## src/rtl/iq_sample_framer_if.sv

```systemverilog
// Frame/pair handshake bundle between the I/Q sample framer and the downstream mux2 pair selector.
interface iq_sample_framer_if #(
    parameter int unsigned SAMPLE_W = 5,
    parameter int unsigned SEL_W    = 3
);
    logic                in_valid;
    logic [SAMPLE_W-1:0] in_sample;
    logic                in_ready;
    logic [SAMPLE_W-1:0] samp_0;
    logic [SAMPLE_W-1:0] samp_1;
    logic [SAMPLE_W-1:0] samp_2;
    logic [SAMPLE_W-1:0] samp_3;
    logic [SAMPLE_W-1:0] samp_4;
    logic [SAMPLE_W-1:0] samp_5;
    logic [SAMPLE_W-1:0] samp_6;
    logic [SAMPLE_W-1:0] samp_7;
    logic [SAMPLE_W-1:0] samp_8;
    logic [SAMPLE_W-1:0] samp_9;
    logic [SEL_W-1:0]    sel;
    logic                pair_valid;
    logic                pair_ready;
    logic                frame_start;

    modport master (
        input  in_valid, in_sample, pair_ready,
        output in_ready, samp_0, samp_1, samp_2, samp_3, samp_4,
               samp_5, samp_6, samp_7, samp_8, samp_9,
               sel, pair_valid, frame_start
    );

    modport slave (
        output in_valid, in_sample, pair_ready,
        input  in_ready, samp_0, samp_1, samp_2, samp_3, samp_4,
               samp_5, samp_6, samp_7, samp_8, samp_9,
               sel, pair_valid, frame_start
    );
endinterface

```

## src/rtl/iq_sample_framer.sv

```systemverilog
// Ping-pong framer: packs I/Q samples into 10-sample frames and steps the mux2 pair select 0..4.
// Optional frame_cnt/stall_flag outputs are enabled by defining IQ_FRAMER_STATS_EN.
module iq_sample_framer #(
    parameter int unsigned SAMPLE_W   = 5,
    parameter int unsigned NB_SAMPLES = 10,
    parameter int unsigned SEL_W      = 3
) (
    input  logic               clk,
    input  logic               rst,
    iq_sample_framer_if.master bus
`ifdef IQ_FRAMER_STATS_EN
    ,
    output logic [15:0]        frame_cnt,
    output logic               stall_flag
`endif
);
    localparam int unsigned      CNT_W    = $clog2(NB_SAMPLES);
    localparam logic [CNT_W-1:0] LAST_WR  = CNT_W'(NB_SAMPLES - 1);
    localparam logic [SEL_W-1:0] LAST_SEL = SEL_W'(NB_SAMPLES / 2 - 1);

    typedef enum logic {IDLE, DRAIN} rd_state_e;
    typedef logic [SAMPLE_W-1:0] sample_t;

    sample_t          banks_q [2][NB_SAMPLES];
    sample_t          banks_d [2][NB_SAMPLES];
    logic             rd_bank_q, rd_bank_d;
    logic [CNT_W-1:0] wr_cnt_q, wr_cnt_d;
    logic             wr_full_q, wr_full_d;
    rd_state_e        state_q, state_d;
    logic [SEL_W-1:0] sel_q, sel_d;
    logic             frame_start_q, frame_start_d;

    logic             wr_bank;
    logic             accept;
    logic             pair_fire;
    logic             swap;

    assign wr_bank   = ~rd_bank_q;
    assign accept    = bus.in_valid && !wr_full_q;
    assign pair_fire = (state_q == DRAIN) && bus.pair_ready;
    // Uses the registered wr_full, so a 10th-sample accept coinciding with the last pair cannot swap.
    assign swap      = wr_full_q && ((state_q == IDLE) || (pair_fire && sel_q == LAST_SEL));

    always_comb begin
        banks_d       = banks_q;
        rd_bank_d     = rd_bank_q;
        wr_cnt_d      = wr_cnt_q;
        wr_full_d     = wr_full_q;
        state_d       = state_q;
        sel_d         = sel_q;
        frame_start_d = 1'b0;

        if (accept) begin
            banks_d[wr_bank][wr_cnt_q] = bus.in_sample;
            if (wr_cnt_q == LAST_WR) begin
                wr_cnt_d  = '0;
                wr_full_d = 1'b1;
            end else begin
                wr_cnt_d  = wr_cnt_q + 1'b1;
            end
        end

        if (swap) begin
            rd_bank_d     = ~rd_bank_q;
            wr_full_d     = 1'b0;
            sel_d         = '0;
            state_d       = DRAIN;
            frame_start_d = 1'b1;
        end else if (pair_fire) begin
            if (sel_q == LAST_SEL) begin
                sel_d   = '0;
                state_d = IDLE;
            end else begin
                sel_d   = sel_q + 1'b1;
            end
        end
    end

    always_ff @(posedge clk or posedge rst) begin
        if (rst) begin
            banks_q       <= '{default: '0};
            rd_bank_q     <= 1'b0;
            wr_cnt_q      <= '0;
            wr_full_q     <= 1'b0;
            state_q       <= IDLE;
            sel_q         <= '0;
            frame_start_q <= 1'b0;
        end else begin
            banks_q       <= banks_d;
            rd_bank_q     <= rd_bank_d;
            wr_cnt_q      <= wr_cnt_d;
            wr_full_q     <= wr_full_d;
            state_q       <= state_d;
            sel_q         <= sel_d;
            frame_start_q <= frame_start_d;
        end
    end

    assign bus.in_ready    = !wr_full_q;
    assign bus.pair_valid  = (state_q == DRAIN);
    assign bus.sel         = sel_q;
    assign bus.frame_start = frame_start_q;
    assign bus.samp_0      = banks_q[rd_bank_q][0];
    assign bus.samp_1      = banks_q[rd_bank_q][1];
    assign bus.samp_2      = banks_q[rd_bank_q][2];
    assign bus.samp_3      = banks_q[rd_bank_q][3];
    assign bus.samp_4      = banks_q[rd_bank_q][4];
    assign bus.samp_5      = banks_q[rd_bank_q][5];
    assign bus.samp_6      = banks_q[rd_bank_q][6];
    assign bus.samp_7      = banks_q[rd_bank_q][7];
    assign bus.samp_8      = banks_q[rd_bank_q][8];
    assign bus.samp_9      = banks_q[rd_bank_q][9];

`ifdef IQ_FRAMER_STATS_EN
    logic [15:0] frame_cnt_q;
    logic        stall_q;

    always_ff @(posedge clk or posedge rst) begin
        if (rst) begin
            frame_cnt_q <= '0;
            stall_q     <= 1'b0;
        end else begin
            if (swap) begin
                frame_cnt_q <= frame_cnt_q + 16'd1;
            end
            if (bus.in_valid && wr_full_q) begin
                stall_q <= 1'b1;
            end
        end
    end

    assign frame_cnt  = frame_cnt_q;
    assign stall_flag = stall_q;
`endif
endmodule

```

## src/flat_wrapper.sv

```systemverilog
// flat-port wrapper written by rule: the top's interface ports become plain ports
module iq_sample_framer_flat 
#(
    parameter int unsigned SAMPLE_W   = 5,
    parameter int unsigned NB_SAMPLES = 10,
    parameter int unsigned SEL_W      = 3
)
  (clk, rst, bus_in_valid, bus_in_sample, bus_pair_ready, bus_in_ready, bus_samp_0, bus_samp_1, bus_samp_2, bus_samp_3, bus_samp_4, bus_samp_5, bus_samp_6, bus_samp_7, bus_samp_8, bus_samp_9, bus_sel, bus_pair_valid, bus_frame_start);
  iq_sample_framer_if #(.SAMPLE_W(SAMPLE_W), .SEL_W(SEL_W)) bus_i ();
  input  logic clk;
  input  logic rst;
  input wire logic [$bits(bus_i.in_valid)-1:0] bus_in_valid;
  input wire logic [$bits(bus_i.in_sample)-1:0] bus_in_sample;
  input wire logic [$bits(bus_i.pair_ready)-1:0] bus_pair_ready;
  output wire logic [$bits(bus_i.in_ready)-1:0] bus_in_ready;
  output wire logic [$bits(bus_i.samp_0)-1:0] bus_samp_0;
  output wire logic [$bits(bus_i.samp_1)-1:0] bus_samp_1;
  output wire logic [$bits(bus_i.samp_2)-1:0] bus_samp_2;
  output wire logic [$bits(bus_i.samp_3)-1:0] bus_samp_3;
  output wire logic [$bits(bus_i.samp_4)-1:0] bus_samp_4;
  output wire logic [$bits(bus_i.samp_5)-1:0] bus_samp_5;
  output wire logic [$bits(bus_i.samp_6)-1:0] bus_samp_6;
  output wire logic [$bits(bus_i.samp_7)-1:0] bus_samp_7;
  output wire logic [$bits(bus_i.samp_8)-1:0] bus_samp_8;
  output wire logic [$bits(bus_i.samp_9)-1:0] bus_samp_9;
  output wire logic [$bits(bus_i.sel)-1:0] bus_sel;
  output wire logic [$bits(bus_i.pair_valid)-1:0] bus_pair_valid;
  output wire logic [$bits(bus_i.frame_start)-1:0] bus_frame_start;
  assign bus_i.in_valid = bus_in_valid;
  assign bus_i.in_sample = bus_in_sample;
  assign bus_i.pair_ready = bus_pair_ready;
  assign bus_in_ready = bus_i.in_ready;
  assign bus_samp_0 = bus_i.samp_0;
  assign bus_samp_1 = bus_i.samp_1;
  assign bus_samp_2 = bus_i.samp_2;
  assign bus_samp_3 = bus_i.samp_3;
  assign bus_samp_4 = bus_i.samp_4;
  assign bus_samp_5 = bus_i.samp_5;
  assign bus_samp_6 = bus_i.samp_6;
  assign bus_samp_7 = bus_i.samp_7;
  assign bus_samp_8 = bus_i.samp_8;
  assign bus_samp_9 = bus_i.samp_9;
  assign bus_sel = bus_i.sel;
  assign bus_pair_valid = bus_i.pair_valid;
  assign bus_frame_start = bus_i.frame_start;
  iq_sample_framer #(.SAMPLE_W(SAMPLE_W), .NB_SAMPLES(NB_SAMPLES), .SEL_W(SEL_W)) u_core (.clk(clk), .rst(rst), .bus(bus_i));
endmodule
```

## config.mk

```make
export PLATFORM = ihp-sg13g2
export DESIGN_NAME = iq_sample_framer_flat
export DESIGN_NICKNAME = d
export VERILOG_FILES = /design/src/rtl/iq_sample_framer_if.sv /design/src/rtl/iq_sample_framer.sv /design/src/flat_wrapper.sv
export SDC_FILE = /design/constraint.sdc
export NUM_CORES = 1
export LEC_CHECK = 0
export ABC_CLOCK_PERIOD_IN_PS = 4950
export BUFFER_PORTS_ARGS = -buffer_cell sg13g2_buf_2
export CORE_MARGIN = 20
export CORE_UTILIZATION = 60
export DETAILED_ROUTE_END_ITERATION = 8
export HOLD_SLACK_MARGIN = 0.06
export PLACE_DENSITY = 0.86
export RECOVER_POWER = 50
export SYNTH_ARGS = -nofsm -noshare
export SYNTH_HDL_FRONTEND = slang
export SYNTH_SLANG_ARGS = --single-unit
```

## constraint.sdc

```tcl
create_clock -name clk -period 4.95 [get_ports clk]
set_input_delay 0.495 -clock clk [delete_from_list [all_inputs] [get_ports clk]]
set_output_delay 0.495 -clock clk [all_outputs]
set_load 0.01 [all_outputs]
```

==> results.json, run 1 <==
{
  "syn_area_um2": 9270,
  "cp.required_ns": 4.45,
  "die_area_um2": 27000,
  "worstSkewPairLatency_ns": 0.34,
  "clock_skew_ns": 0.00508,
  "violations": "max-fanout violations",
  "drive_gt1_frac": 0.190,
  "detail_route.wl_per_cell_um": 33.1,
  "drv_fanout": 1,
  "ys_top_cells_by_count": "150 x mux2_1, 111 x dfrbpq_1, 14 x buf_1",
  "synth_cells": 365,
  "cp_slowest_cell": "dfrbpq_1",
  "overflow": 0,
  "syn_avg_cell_area_um2": 25.4,
  "ant_nets": 0,
  "synthFlopType": "dfrbpq_1",
  "syn_to_final_growth_pct": 9.26,
  "fin_ws_ns": 2.87,
  "clockBufferDepth": 2,
  "ctsResizeCount": 0,
  "endpoint_kind": "output pin",
  "antenna_cells": 0,
  "dp_hpwl_mm": 11.4,
  "grt_pass1_vias": 3414,
  "design.core.area_um2": 15000,
  "worst_pin_slew_ns": 0.523,
  "holdBufCountCts": 0,
  "hp-class": "flip-flop to flip-flop",
  "wl_mm": 15.1,
  "fillCellCount": 667,
  "nets": 467,
  "cts_tree": "built",
  "fin_util": 0.676,
  "rsz0062_at_grt": "no",
  "start_kind": "flip-flop",
  "cts_max_level": 4,
  "synthesis.nets": 374,
  "detailedPlace.worstSlack_ns": 2.82,
  "io_buffer_count": 64,
  "p_per_area_nw_per_um2": 323,
  "maxCapViolations": 0,
  "cts_made_buffers": 17,
  "timing.final.crit_share": 0.421,
  "critPathKind": "flip-flop to output pin",
  "synth_top_cells_by_area": "dfrbpq_1 59%, mux2_1 29%, nor3_2 1.4%, buf_1 1.1%, o21ai_1 0.88%",
  "yosysTopAreaCell": "dfrbpq_1",
  "cp_max_fo": 8,
  "antenna_found_initial": 0,
  "dr.pass1.iters": 4,
  "synth_warnings": 1,
  "power.leakage_nw": 371,
  "vdd_drop_max_uv": 4620,
  "num_vias": 3026,
  "viasPerCell": 6.62,
  "p_total_mw": 3.27,
  "grt_usage": 0.0793,
  "io_pins": 65,
  "synth.yosys.seq_area_share": 0.587,
  "cts_root_buf": "buf_4",
  "finalHoldViolCount": 0,
  "synthDominantCellAreaShare": 0.587,
  "fin_setup_tns_ns": 0,
  "critPathMaxStageDelay_ns": 0.26,
  "status": "complete, but fails checks",
  "drc": 0,
  "grt_max_degree": 17,
  "place_congestion": 0.512,
  "initial_core_util": 0.619,
  "detailedRoute.firstIterationViolations": 124,
  "setup_viol": 0,
  "max_slew_margin": 0.791,
  "report.final.slew_viol_count": 0,
  "num_tap_cells": 0,
  "post-cts-setup-buffer-count": 0,
  "design_area_um2": 10100,
  "cp.arrival_ns": 1.59,
  "synth.distinct_cells": 31,
  "rows": 32,
  "crit_chain": "buf_1 > buf_1 > buf_1 > mux2_1 > buf_2",
  "fmax_mhz": 480,
  "cts.sinks": 111,
  "die_h_um": 164,
  "period_needed_ns": 2.08,
  "dieWidth_um": 164,
  "grt_pass1_wl_mm": 23.9,
  "placed_cell_area_um2": 9810,
  "cpMostUsedCell": "buf_1",
  "path_clk_slew_ns": 0.04,
  "synth.most_common_cell": "mux2_1",
  "synth-seq-cells": 111
}
==> placed cells by master (no fill, tap or decap), types with 2 or more instances in the layout <==
cell type	instances
buf_2	58
nor3_2	4
inv_1	5
buf_1	44
buf_8	16
nor3_1	5
dfrbpq_1	111
nand2b_1	7
a21oi_1	2
nand2_1	9
o21ai_1	9
or2_1	2
nor2b_2	2
nand3_1	5
mux2_1	150
xor2_1	2
nor2b_1	3
nor2_1	8
nor2_2	4
and2_1	2
==> final timing paths <==
path / start / endpoint / slack, ns / cells after the start
max: u_core.rd_bank_q$_DFFE_PP0P_ / bus_samp_1[1] / 2.87 / 5
min: u_core.banks_q[40]$_DFFE_PP0P_ / u_core.banks_q[40]$_DFFE_PP0P_ / 0.32 / 1
max reg2reg: u_core.rd_bank_q$_DFFE_PP0P_ / u_core.banks_q[58]$_DFFE_PP0P_ / 3.26 / 6
min reg2reg: u_core.banks_q[40]$_DFFE_PP0P_ / u_core.banks_q[40]$_DFFE_PP0P_ / 0.32 / 1
max in group asynchronous: rst / u_core.banks_q[67]$_DFFE_PP0P_ / 3.20 / 8
min in group asynchronous: rst / u_core.banks_q[4]$_DFFE_PP0P_ / 0.43 / 2
==> logic make-up after synthesis <==
family          Yosys count  share of synthesized area
compound gates           13                     0.0133
buf+inv                  32                     0.0364
mux                     150                      0.294
simple gates             56                     0.0654
xor+xnor                  3                    0.00470
flops                   111                      0.587
==> layer usage <==
metal	vias up	wire, µm	share of wire	GRT usage
Metal5	-	0	0	0
Metal3	33	6550	0.43	0.124
Metal4	0	103	0.0068	0
Metal1	1556	-	-	-
Metal2	1437	8490	0.56	0.202
==> registers in the layout (all words and copies together), names as in the netlist <==
signal	count
u_core.rd_bank_q	1
u_core.wr_cnt_q	4
u_core.banks_q	100
u_core.bus.pair_valid	1
u_core.wr_full_q	1
u_core.bus.sel	3
u_core.bus.frame_start	1
==> metrics by stage <==
step	hold slack, ns	instances
after CTS	0.321	457
after global placement	0.308	439
final	0.318	457
after floorplan	0.292	365
after detailed placement	0.310	439
after global routing	0.325	457
==> power by group <==
part	internal, mW	switching (mW)
registers	1.75	0.154
logic	0.540	0.378
clock network	0.245	0.202
==> cell type report <==
cell class	instances	area (µm²)	share of cell area
Sequential cell	111	5440	0.537
Multi-Input combinational cell	222	3430	0.338
Timing Repair Buffer	102	846	0.0835
Clock buffer	17	392	0.0387
Inverter	4	21.8	0.00215
Clock inverter	1	5.44	0.000537
==> critical path, delay by kind of cell (launching register included) <==
family                 cells  cell delay (ns)
muxes                      1             0.21
buffers and inverters      4             0.77
DFF                        1             0.26
Power figures use the tool's default switching activity.
==> run 2: changes to the inputs <==
--- a/config.mk
+++ b/config.mk
@@ -5,13 +5,14 @@
 export SDC_FILE = /design/constraint.sdc
 export NUM_CORES = 1
 export LEC_CHECK = 0
-export ABC_CLOCK_PERIOD_IN_PS = 4950
+export ABC_AREA = 1
+export ABC_CLOCK_PERIOD_IN_PS = 2200
 export BUFFER_PORTS_ARGS = -buffer_cell sg13g2_buf_2
 export CORE_MARGIN = 20
-export CORE_UTILIZATION = 60
+export CORE_UTILIZATION = 57
 export DETAILED_ROUTE_END_ITERATION = 8
 export HOLD_SLACK_MARGIN = 0.06
-export PLACE_DENSITY = 0.86
+export PLACE_DENSITY = 0.82
 export RECOVER_POWER = 50
 export SYNTH_ARGS = -nofsm -noshare
 export SYNTH_HDL_FRONTEND = slang
==> constraint.sdc (replaced) <==
create_clock -name clk -period 2.2 [get_ports clk]
set_input_delay 0.22 -clock clk [delete_from_list [all_inputs] [get_ports clk]]
set_output_delay 0.22 -clock clk [all_outputs]
set_load 0.01 [all_outputs]
==> run 2 against run 1 <==
Effect of this change:
- the flow still finishes with violations (max-fanout violations)
- sequential cell count is the same
- worst hold slack worse by 0.22 ns
- die area up 3.2%
- power increased by 120%
- critical path type unchanged
==> results.json, run 2 <==
{
  "antenna_found_initial": 0,
  "synthDominantCellAreaShare": 0.592,
  "io_buffer_count": 64,
  "p_int_mw": 5.42,
  "detail_route.wl_per_cell_um": 26.4,
  "cp.arrival_ns": 1.52,
  "cts_max_level": 4,
  "drv_fanout": 1,
  "final_common_cell": "nand2_1",
  "place_congestion": 0.497,
  "r2r_cells": 7,
  "synth.most_common_cell": "nand2_1",
  "synthesis.nets": 509,
  "register_area_um2": 5440,
  "wl_metal4_um": 414,
  "cts.sinks": 111,
  "fin_setup_tns_ns": 0,
  "vdd_drop_max_uv": 10400,
  "clkPwrFrac": 0.140,
  "syn_to_final_growth_pct": 11.2,
  "worst_pin_slew_ns": 0.256,
  "ant_nets": 0,
  "io_pins": 65,
  "synth-seq-cells": 111,
  "antenna_cells": 0,
  "whs_path_depth": 3,
  "post-cts-setup-buffer-count": 0,
  "combPwrFrac": 0.277,
  "ctsResizeCount": 0,
  "syn_area_um2": 9180,
  "report.final.slew_viol_count": 0,
  "clock_skew_ns": 0.00457,
  "die_h_um": 167,
  "num_tap_cells": 0,
  "period_needed_ns": 1.74,
  "max_slew_margin": 0.898,
  "maxCapViolations": 0,
  "finalHoldViolCount": 0,
  "power.leakage_nw": 380,
  "drc": 0,
  "synth_top_cells_by_area": "dfrbpq_1 59%, nand2_1 11%, o21ai_1 11%, mux2_1 8.1%, buf_4 3.2%",
  "grt_pass1_vias": 3954,
  "rsz0062_at_grt": "no",
  "swShare": 0.248,
  "dp_hpwl_mm": 12.3,
  "grt_usage": 0.0794,
  "netSwitchingPower_mw": 1.79,
  "synth.distinct_cells": 26,
  "regMostFlops": "u_core.banks_q",
  "wl_metal2_mm": 9.15,
  "path_clk_slew_ns": 0.04,
  "p_per_area_nw_per_um2": 707,
  "grt_max_degree": 17,
  "hp-class": "input port to flip-flop",
  "start_kind": "flip-flop",
  "holdBufCountCts": 5,
  "dieWidth_um": 167,
  "die_area_um2": 27900,
  "cp_max_fo": 8,
  "cts_tree": "built",
  "design.core.area_um2": 15300,
  "clockBufferDepth": 2,
  "worstSkewPairLatency_ns": 0.34,
  "grt_pass1_wl_mm": 25.9,
  "status": "complete, but fails checks",
  "r2r_slack_ns": 0.74,
  "drive_gt1_frac": 0.130,
  "viasPerCell": 6.28,
  "endpoint_kind": "output pin",
  "whs_ns": 0.0934,
  "largest_reg_flops": 100,
  "rr_endpoint": "u_core.banks_q[19]$_DFFE_PP0P_",
  "timing.final.crit_share": 0.793,
  "syn_avg_cell_area_um2": 18.4,
  "overflow": 0,
  "multiInputGateArea_um2": 3130,
  "cp.required_ns": 1.98,
  "worstReg2RegStart": "u_core.wr_full_q$_DFFE_PP0P_",
  "rows": 32,
  "fillCellCount": 748,
  "synthFlopType": "dfrbpq_1",
  "seq_power_share": 0.583,
  "worstHoldStart": "bus_in_valid",
  "cpMostUsedCell": "buf_1",
  "initial_core_util": 0.599,
  "synth_warnings": 1,
  "dr_wl_metal3_mm": 6.61,
  "num_vias": 3856,
  "cts_root_buf": "buf_4",
  "ys_top_cells_by_count": "136 x nand2_1, 111 x dfrbpq_1, 107 x o21ai_1",
  "critPathKind": "flip-flop to output pin",
  "fmax_mhz": 573,
  "final_cell_mix": "138 x nand2_1, 111 x dfrbpq_1, 107 x o21ai_1",
  "yosysTopAreaCell": "dfrbpq_1",
  "critPathMaxStageDelay_ns": 0.26,
  "synth.yosys.seq_area_share": 0.592,
  "detailedRoute.firstIterationViolations": 212,
  "dr.pass1.iters": 4,
  "cp_slowest_cell": "buf_1",
  "setup_viol": 0,
  "crit_chain": "buf_1 > buf_1 > buf_1 > mux2_1 > buf_2",
  "synth_cells": 500,
  "cts_made_buffers": 17,
  "worstHoldEndpoint": "u_core.wr_full_q$_DFFE_PP0P_",
  "nets": 624,
  "violations": "max-fanout violations",
  "wl_mm": 16.2
}
[run 2: final cells by class]
class	count	area share
sequential	111	0.533
multi-input combinational	330	0.306
timing repair buffer	130	0.107
clock buffer	17	0.0384
inverter	25	0.0148
clock inverter	1	0.000533
[run 2: worst max path at each step]
stage / end / slack [ns] / depth (start not counted) / from
6_report: bus_samp_6[4] / 0.46 / 5 / u_core.rd_bank_q$_DFFE_PP0P_
2_1_floorplan: u_core.banks_q[0]$_DFFE_PP0P_ / 0.80 / 1 / rst
5_1_grt: bus_samp_6[4] / 0.35 / 5 / u_core.rd_bank_q$_DFFE_PP0P_
4_1_cts: bus_samp_6[4] / 0.43 / 5 / u_core.rd_bank_q$_DFFE_PP0P_
3_5_place_dp: bus_samp_6[4] / 0.81 / 5 / u_core.rd_bank_q$_DFFE_PP0P_
3_3_place_gp: bus_samp_5[4] / 0.87 / 5 / u_core.rd_bank_q$_DFFE_PP0P_
[run 2: critical path: cells and delay by family, from the launching register on]
kind	cells	cell delay (ns)
buffers and inverters	4	0.76
DFF	1	0.20
muxes	1	0.23
[run 2: layer usage]
metal   vias to the layer above  share of wire  global-route usage
Metal1                     1967              -                   -
Metal2                     1811           0.57               0.212
Metal3                       76           0.41               0.117
Metal4                        2          0.026                   0
Metal5                        -        0.00056                   0
[run 2: stage by stage]
| step | cells | setup WS (ns) | util | total power, mW | cell area [µm²] |
|---|---|---|---|---|---|
| floorplan | 500 | 0.800 | - | 5.49 | 9180 |
| global placement | 591 | 0.866 | 0.637 | 6.17 | 9770 |
| detailed placement | 591 | 0.806 | 0.637 | 6.27 | 9770 |
| CTS | 614 | 0.432 | 0.668 | 7.29 | 10200 |
| global route | 614 | 0.350 | 0.666 | 7.57 | 10200 |
| finish | 614 | 0.455 | 0.666 | 7.22 | 10200 |
[run 2: logic make-up after synthesis]
logic type	synth area share
AO/OA/AOI/OAI	0.114
XOR/XNOR	0.00633
AND/OR/NAND/NOR	0.142
multiplexers	0.0810
buffers and inverters	0.0644
flip-flops	0.592
[run 2: power groups by stage]
stage,clock network (mW),logic (mW),registers (mW)
floorplan,0,1.34,4.15
global placement,0,1.96,4.22
detailed placement,0,2.03,4.24
CTS,1.02,2.05,4.21
global route,1.09,2.22,4.27
finish,1.01,2.00,4.21
